File: src/rtl/input_sweep_collector_pkg.sv
// Shared types and constants for the input sweep collector.
// Optional MISR signature logic is enabled with INPUT_SWEEP_MISR_EN.
package sweep_pkg;

  typedef enum logic [1:0] {
    IDLE  = 2'd0,
    SWEEP = 2'd1,
    DRAIN = 2'd2,
    HOLD  = 2'd3
  } state_t;

  // x^16 + x^14 + x^13 + x^11 + 1, taps on bits 15, 13, 12, 10
  localparam logic [15:0] MISR_POLY = 16'hB400;
  localparam logic [15:0] MISR_SEED = 16'hFFFF;

  function automatic int unsigned tt_width(input int unsigned n);
    return 32'd1 << n;
  endfunction

  // One Fibonacci MISR step: tap parity XOR data enters at bit 0
  function automatic logic [15:0] misr_step(input logic [15:0] s, input logic d);
    return {s[14:0], (^(s & MISR_POLY)) ^ d};
  endfunction

endpackage

File: src/rtl/sweep_delay_line.sv
// Delays the {valid, idx} capture tag by DEPTH cycles so that a capture
// lines up with the DUT's output latency. DEPTH=0 is a wire.
module sweep_delay_line #(
  parameter int unsigned DEPTH = 0,
  parameter int unsigned W     = 1
) (
  input  logic         clk,
  input  logic         rst,
  input  logic         in_valid,
  input  logic [W-1:0] in_idx,
  output logic         out_valid,
  output logic [W-1:0] out_idx
);

  if (DEPTH == 0) begin : g_pass
    // clock and reset have no function when there is no storage
    logic unused_clk_rst;
    assign unused_clk_rst = clk ^ rst;
    assign out_valid      = in_valid;
    assign out_idx        = in_idx;
  end else begin : g_pipe
    logic [DEPTH-1:0] valid_q, valid_d;
    logic [W-1:0]     idx_q [DEPTH];
    logic [W-1:0]     idx_d [DEPTH];

    // next stage contents: input enters stage 0, everything moves up one
    always_comb begin
      valid_d[0] = in_valid;
      idx_d[0]   = in_idx;
      for (int unsigned i = 1; i < DEPTH; i++) begin
        valid_d[i] = valid_q[i-1];
        idx_d[i]   = idx_q[i-1];
      end
    end

    // shift register storage, cleared by reset
    always_ff @(posedge clk) begin
      if (rst) begin
        valid_q <= '0;
        for (int unsigned i = 0; i < DEPTH; i++) idx_q[i] <= '0;
      end else begin
        valid_q <= valid_d;
        idx_q   <= idx_d;
      end
    end

    assign out_valid = valid_q[DEPTH-1];
    assign out_idx   = idx_q[DEPTH-1];
  end

endmodule

File: src/rtl/input_sweep_collector.sv
// Exhaustive input sweep driver and truth-table capture for a small
// combinational netlist, with a valid/ready hand-off of the table.
// Define INPUT_SWEEP_MISR_EN to add the 16-bit MISR signature port sig.
module input_sweep_collector
  import sweep_pkg::*;
#(
  parameter  int unsigned NUM_IN  = 6,
  parameter  int unsigned DUT_LAT = 0,
  localparam int unsigned TT_W    = tt_width(NUM_IN)
) (
  input  logic              clk,
  input  logic              rst,
  input  logic              start,
  output logic [NUM_IN-1:0] pat,
  input  logic              dut_f,
  output logic              busy,
  output logic              tt_valid,
  input  logic              tt_ready,
  output logic [TT_W-1:0]   tt_data,
  output logic              done
`ifdef INPUT_SWEEP_MISR_EN
  ,
  output logic [15:0]       sig
`endif
);

  localparam int unsigned     IDX_W    = NUM_IN + 1;
  localparam logic [IDX_W-1:0] IDX_LAST = IDX_W'(TT_W - 1);

  state_t              state_q, state_d;
  logic [IDX_W-1:0]    idx_q, idx_d;
  logic [NUM_IN-1:0]   pat_q, pat_d;
  logic [TT_W-1:0]     tt_data_q, tt_data_d;
  logic                cap_valid;
  logic [IDX_W-1:0]    cap_idx;
`ifdef INPUT_SWEEP_MISR_EN
  logic [15:0]         sig_q, sig_d;
`endif

  sweep_delay_line #(
    .DEPTH (DUT_LAT),
    .W     (IDX_W)
  ) u_delay (
    .clk       (clk),
    .rst       (rst),
    .in_valid  (state_q == SWEEP),
    .in_idx    (idx_q),
    .out_valid (cap_valid),
    .out_idx   (cap_idx)
  );

  // sequencing, pattern generation and capture of f into the table
  always_comb begin
    state_d   = state_q;
    idx_d     = idx_q;
    tt_data_d = tt_data_q;
`ifdef INPUT_SWEEP_MISR_EN
    sig_d     = sig_q;
`endif
    case (state_q)
      IDLE: begin
        if (start) begin
          state_d   = SWEEP;
          idx_d     = '0;
          tt_data_d = '0;
`ifdef INPUT_SWEEP_MISR_EN
          sig_d     = MISR_SEED;
`endif
        end
      end
      SWEEP: begin
        if (idx_q == IDX_LAST) begin
          state_d = (DUT_LAT == 0) ? HOLD : DRAIN;
        end else begin
          idx_d = idx_q + 1'b1;
        end
      end
      // DRAIN ends on the capture of the last pattern rather than with a
      // separate counter; that capture arrives exactly DUT_LAT cycles in.
      DRAIN: begin
        if (cap_valid && (cap_idx == IDX_LAST)) state_d = HOLD;
      end
      HOLD: begin
        if (tt_ready) state_d = IDLE;
      end
      default: state_d = IDLE;
    endcase

    if (cap_valid) begin
      tt_data_d[cap_idx[NUM_IN-1:0]] = dut_f;
`ifdef INPUT_SWEEP_MISR_EN
      sig_d = misr_step(sig_q, dut_f);
`endif
    end

    pat_d = (state_d == SWEEP) ? idx_d[NUM_IN-1:0] : '0;
  end

  // state registers with synchronous reset
  always_ff @(posedge clk) begin
    if (rst) begin
      state_q   <= IDLE;
      idx_q     <= '0;
      pat_q     <= '0;
      tt_data_q <= '0;
`ifdef INPUT_SWEEP_MISR_EN
      sig_q     <= MISR_SEED;
`endif
    end else begin
      state_q   <= state_d;
      idx_q     <= idx_d;
      pat_q     <= pat_d;
      tt_data_q <= tt_data_d;
`ifdef INPUT_SWEEP_MISR_EN
      sig_q     <= sig_d;
`endif
    end
  end

  assign pat      = pat_q;
  assign busy     = (state_q == SWEEP) || (state_q == DRAIN);
  assign tt_valid = (state_q == HOLD);
  assign done     = (state_q == HOLD) && tt_ready;
  assign tt_data  = tt_data_q;
`ifdef INPUT_SWEEP_MISR_EN
  assign sig      = sig_q;
`endif

endmodule
File: config.mk
export PLATFORM = asap7
export DESIGN_NAME = input_sweep_collector
export DESIGN_NICKNAME = d
export VERILOG_FILES = /design/src/rtl/input_sweep_collector_pkg.sv /design/src/rtl/sweep_delay_line.sv /design/src/rtl/input_sweep_collector.sv
export SDC_FILE = /design/constraint.sdc
export NUM_CORES = 1
export LEC_CHECK = 0
export BUFFER_PORTS_ARGS = -buffer_cell BUFx2_ASAP7_75t_R
export CAP_MARGIN = 20
export CELL_PAD_IN_SITES_DETAIL_PLACEMENT = 2
export CELL_PAD_IN_SITES_GLOBAL_PLACEMENT = 2
export CORE_MARGIN = 2
export CORE_UTILIZATION = 35
export CORNER = WC
export DETAILED_ROUTE_END_ITERATION = 8
export GPL_TIMING_DRIVEN = 0
export MAX_ROUTING_LAYER = M5
export PLACE_DENSITY = 0.81
export SYNTH_ARGS = -nofsm -noshare
export SYNTH_HDL_FRONTEND = slang
export SYNTH_SLANG_ARGS = --single-unit
File: constraint.sdc
# times in ps, capacitances in fF
create_clock -name clk -period 450 [get_ports clk]
set_input_delay 45 -clock clk [delete_from_list [all_inputs] [get_ports clk]]
set_output_delay 45 -clock clk [all_outputs]
set_load 1 [all_outputs]
==> flow_metrics.env <==
export IMPL_status="completed"
export IMPL_cp_end_kind="flop"
export IMPL_die_area_um2=296.7
export IMPL_cts_tree="done"
export IMPL_grt_overflow=0
export IMPL_num_vias=4607
export IMPL_area_delta_synth_final_pct=18.22
export IMPL_max_freq_ghz=2.287
export IMPL_gp_congestion=0.5917
export IMPL_layout_drive_gt1_share_pct=41.06
export IMPL_synth_fp_nets=474
export IMPL_arrival_ps=511
export IMPL_clk_latency_ps=93
export IMPL_drt_wl_total_um=1668
export IMPL_ir_drop_uv=1287
export IMPL_nets=565
export IMPL_rows=48
export IMPL_setup_total_negative_slack_ps=0
export IMPL_finalWorstSetupSlack_ps=12.73
export IMPL_comb_power_share_pct=9.5
export IMPL_seq_power_share_pct=52.2
export IMPL_grtUsageTotal_pct=8.807
export IMPL_drv_slew=0
export IMPL_ys_ff_latch=79
export IMPL_drt_initial_drc_count=64
export IMPL_htree_levels=3
export IMPL_core_um2=170.1
export IMPL_synth_cells=469
export IMPL_postCtsSetupBuffers=0
export IMPL_synth_compound_area_share_pct=32.37
export IMPL_grt_max_degree=13
export IMPL_synth_adder_area_share_pct=0
export IMPL_layout_min_cycle_time_ps=437.3
export IMPL_use_m2_pct=15.40
export IMPL_synth_xor_area_share_pct=0.2620
export IMPL_yosysWarnings=1
export IMPL_finalCritPeriodShare_pct=97.17
export IMPL_hold_path_depth=3
export IMPL_skew_ps=5.961
export IMPL_crit_fanout=10
export IMPL_cts_buffers_inserted=9
export IMPL_dp_slack_ps=-7.732
export IMPL_grt_pass1_vias=4557
export IMPL_p_sw_uw=76.79
export IMPL_internal_power_uw=238.5
export IMPL_start_util_pct=35.99
export IMPL_grt_use_m3_pct=13.37
export IMPL_yosys_top_cells_area="DFFHQNx1, AOI211x1, OA21x2"
export IMPL_via_per_inst=6.970
export IMPL_synthDistinctLibCells=27
export IMPL_num_fill_cells=1077
export IMPL_powerDensity_nw_per_um2=4371
export IMPL_start_kind="flop"
export IMPL_ant_nets=0
export IMPL_first_pass_iters=2
export IMPL_swShare_pct=24.28
export IMPL_grt_pass1_wl_um=2553
export IMPL_ys_seq_area_share_pct=37.64
export IMPL_clkTransAtPathRegs_ps=36
export IMPL_die_h_um=17.22
export IMPL_worst_r2r_path_depth=5
export IMPL_tightest_slew_ps=115.1
export IMPL_rsz0062_at_grt="true"
export IMPL_maxCapViolations=0
export IMPL_num_antenna_cells=0
export IMPL_cp_required_ps=524
export IMPL_yosysTopAreaCellShare_pct=37.64
export IMPL_pwr_share_clk_pct=38.3
export IMPL_cts_path_max_buffers=2
export IMPL_avgRoutedWirePerCell_um=2.523
export IMPL_synth_largest_area_cell="DFFHQNx1"
export IMPL_grt_use_m4_pct=2.204
export IMPL_crit_type="reg2reg"
export IMPL_syn_cell_area_um2=61.21
export IMPL_relSlewSlack_pct=64.04
export IMPL_hold_viol=0
export IMPL_final_core_util_pct=42.55
export IMPL_leakagePower_nw=1015
export IMPL_dpl_hpwl_um=1237
export IMPL_synth_area_per_cell_um2=0.1305
export IMPL_busiest_layer="M2"
export IMPL_cts_sinks=79
export IMPL_num_io_pins=78
export IMPL_finalSetupViolations=0
export IMPL_synth_simple_area_share_pct=17.39
export IMPL_hold_path_class="in2reg"
export IMPL_route_detailed_drc=0
export IMPL_die_w_um=17.22
export IMPL_synth_comb_area_leader="compound AO/OA/AOI/OAI gates"
export IMPL_io_buffers=76
export IMPL_clock_root_buffer="BUFx4"
## synth_stat cells, drive strengths merged
library cell and n:
XOR2 1, AND5 9, DFFHQN 79, NAND2 1, OR3 3, INV 80, OA31 3, AO21 6
OA21 70, AND2 5, OR5 1, AOI211 63, OR4 1, OA211 2, AOI21 2, NOR3 1
AND4 7, BUF 48, NAND3 1, NOR2 6, AND3 80
## stage by stage
stage	cell area (um2)	hold slack [ps]	power, mW	instances
after floorplan	61.21	36.32	0.1945	469
after global placement	69.55	67.95	0.2010	641
after detailed placement	69.55	69.04	0.2014	641
after CTS	72.11	1.722	0.3172	661
after global routing	72.36	1.548	0.3242	661
final	72.36	5.517	0.3163	661
## area by class of cell
type | instances | area [um2] | area share, %
Sequential cell | 79 | 23.04 | 31.84
Timing Repair Buffer | 80 | 5.832 | 8.060
Buffer | 48 | 4.112 | 5.682
Inverter | 80 | 3.558 | 4.916
Tap cell | 96 | 2.799 | 3.869
Multi-Input combinational cell | 262 | 30.98 | 42.82
Clock buffer | 16 | 2.041 | 2.821
## worst max-delay path, stage by stage, from the launching register on
cell and delay (ps):
DFFHQNx1 97, BUFx2 61, AND5x1 106, BUFx3 73, AND3x1 47, OA21x2 33
## worst paths after layout
| path | slack (ps) | startpoint | endpoint |
|---|---|---|---|
| max reg2reg | 13 | state_q[1] | tt_data[16] |
| max | 13 | state_q[1] | tt_data[16] |
| min reg2reg | 99 | idx_q[6] | idx_q[6] |
| min | 6 | start | idx_q[6] |
## flip-flops by register name, summed over array words and instances (netlist names)
| name | flops |
|---|---|
| idx_q | 7 |
| pat | 6 |
| state_q | 2 |
| tt_data | 64 |
## routing by layer
layer	wire (um)	vias to the layer above	share of wire, %
M1	-	1809	-
M2	714	2569	43
M3	805	181	48
M4	100	48	6.0
M5	47	0	2.8
M6	0	0	0
M7	0	-	0
## cell families after synthesis
logic type | after synthesis
AO/OA/AOI/OAI | 146
AND/OR/NAND/NOR | 115
XOR/XNOR | 1
flip-flops | 79
buffers and inverters | 128
## layout by cell type (no fill, tap or decap), drive strengths merged, types with 5 or more instances in the layout
| cell type | instances |
|---|---|
| BUF | 144 |
| INV | 80 |
| AOI211 | 63 |
| AND3 | 80 |
| NOR2 | 6 |
| AND5 | 9 |
| AND2 | 5 |
| AND4 | 7 |
| DFFHQN | 79 |
| OA21 | 70 |
| AO21 | 6 |
## power by group through the flow
stage                     Combinational, mW  Sequential (mW)  Clock [mW]
after floorplan                      0.0227            0.172           0
after global placement               0.0290            0.172           0
after detailed placement             0.0294            0.172           0
after CTS                            0.0300            0.165       0.122
after global routing                 0.0316            0.165       0.128
final                                0.0301            0.165       0.121
## repair_timing
| item | 4_1_cts | 5_1_grt |
|---|---|---|
| hold endpoints to repair | 3 | 0 |
| gates cloned | 0 | 0 |
| hold buffers | 4 | 0 |
| gates resized for setup | 3 | 4 |
| endpoints found under the setup margin | 4 | 8 |
(Power assumes the default switching activity.)
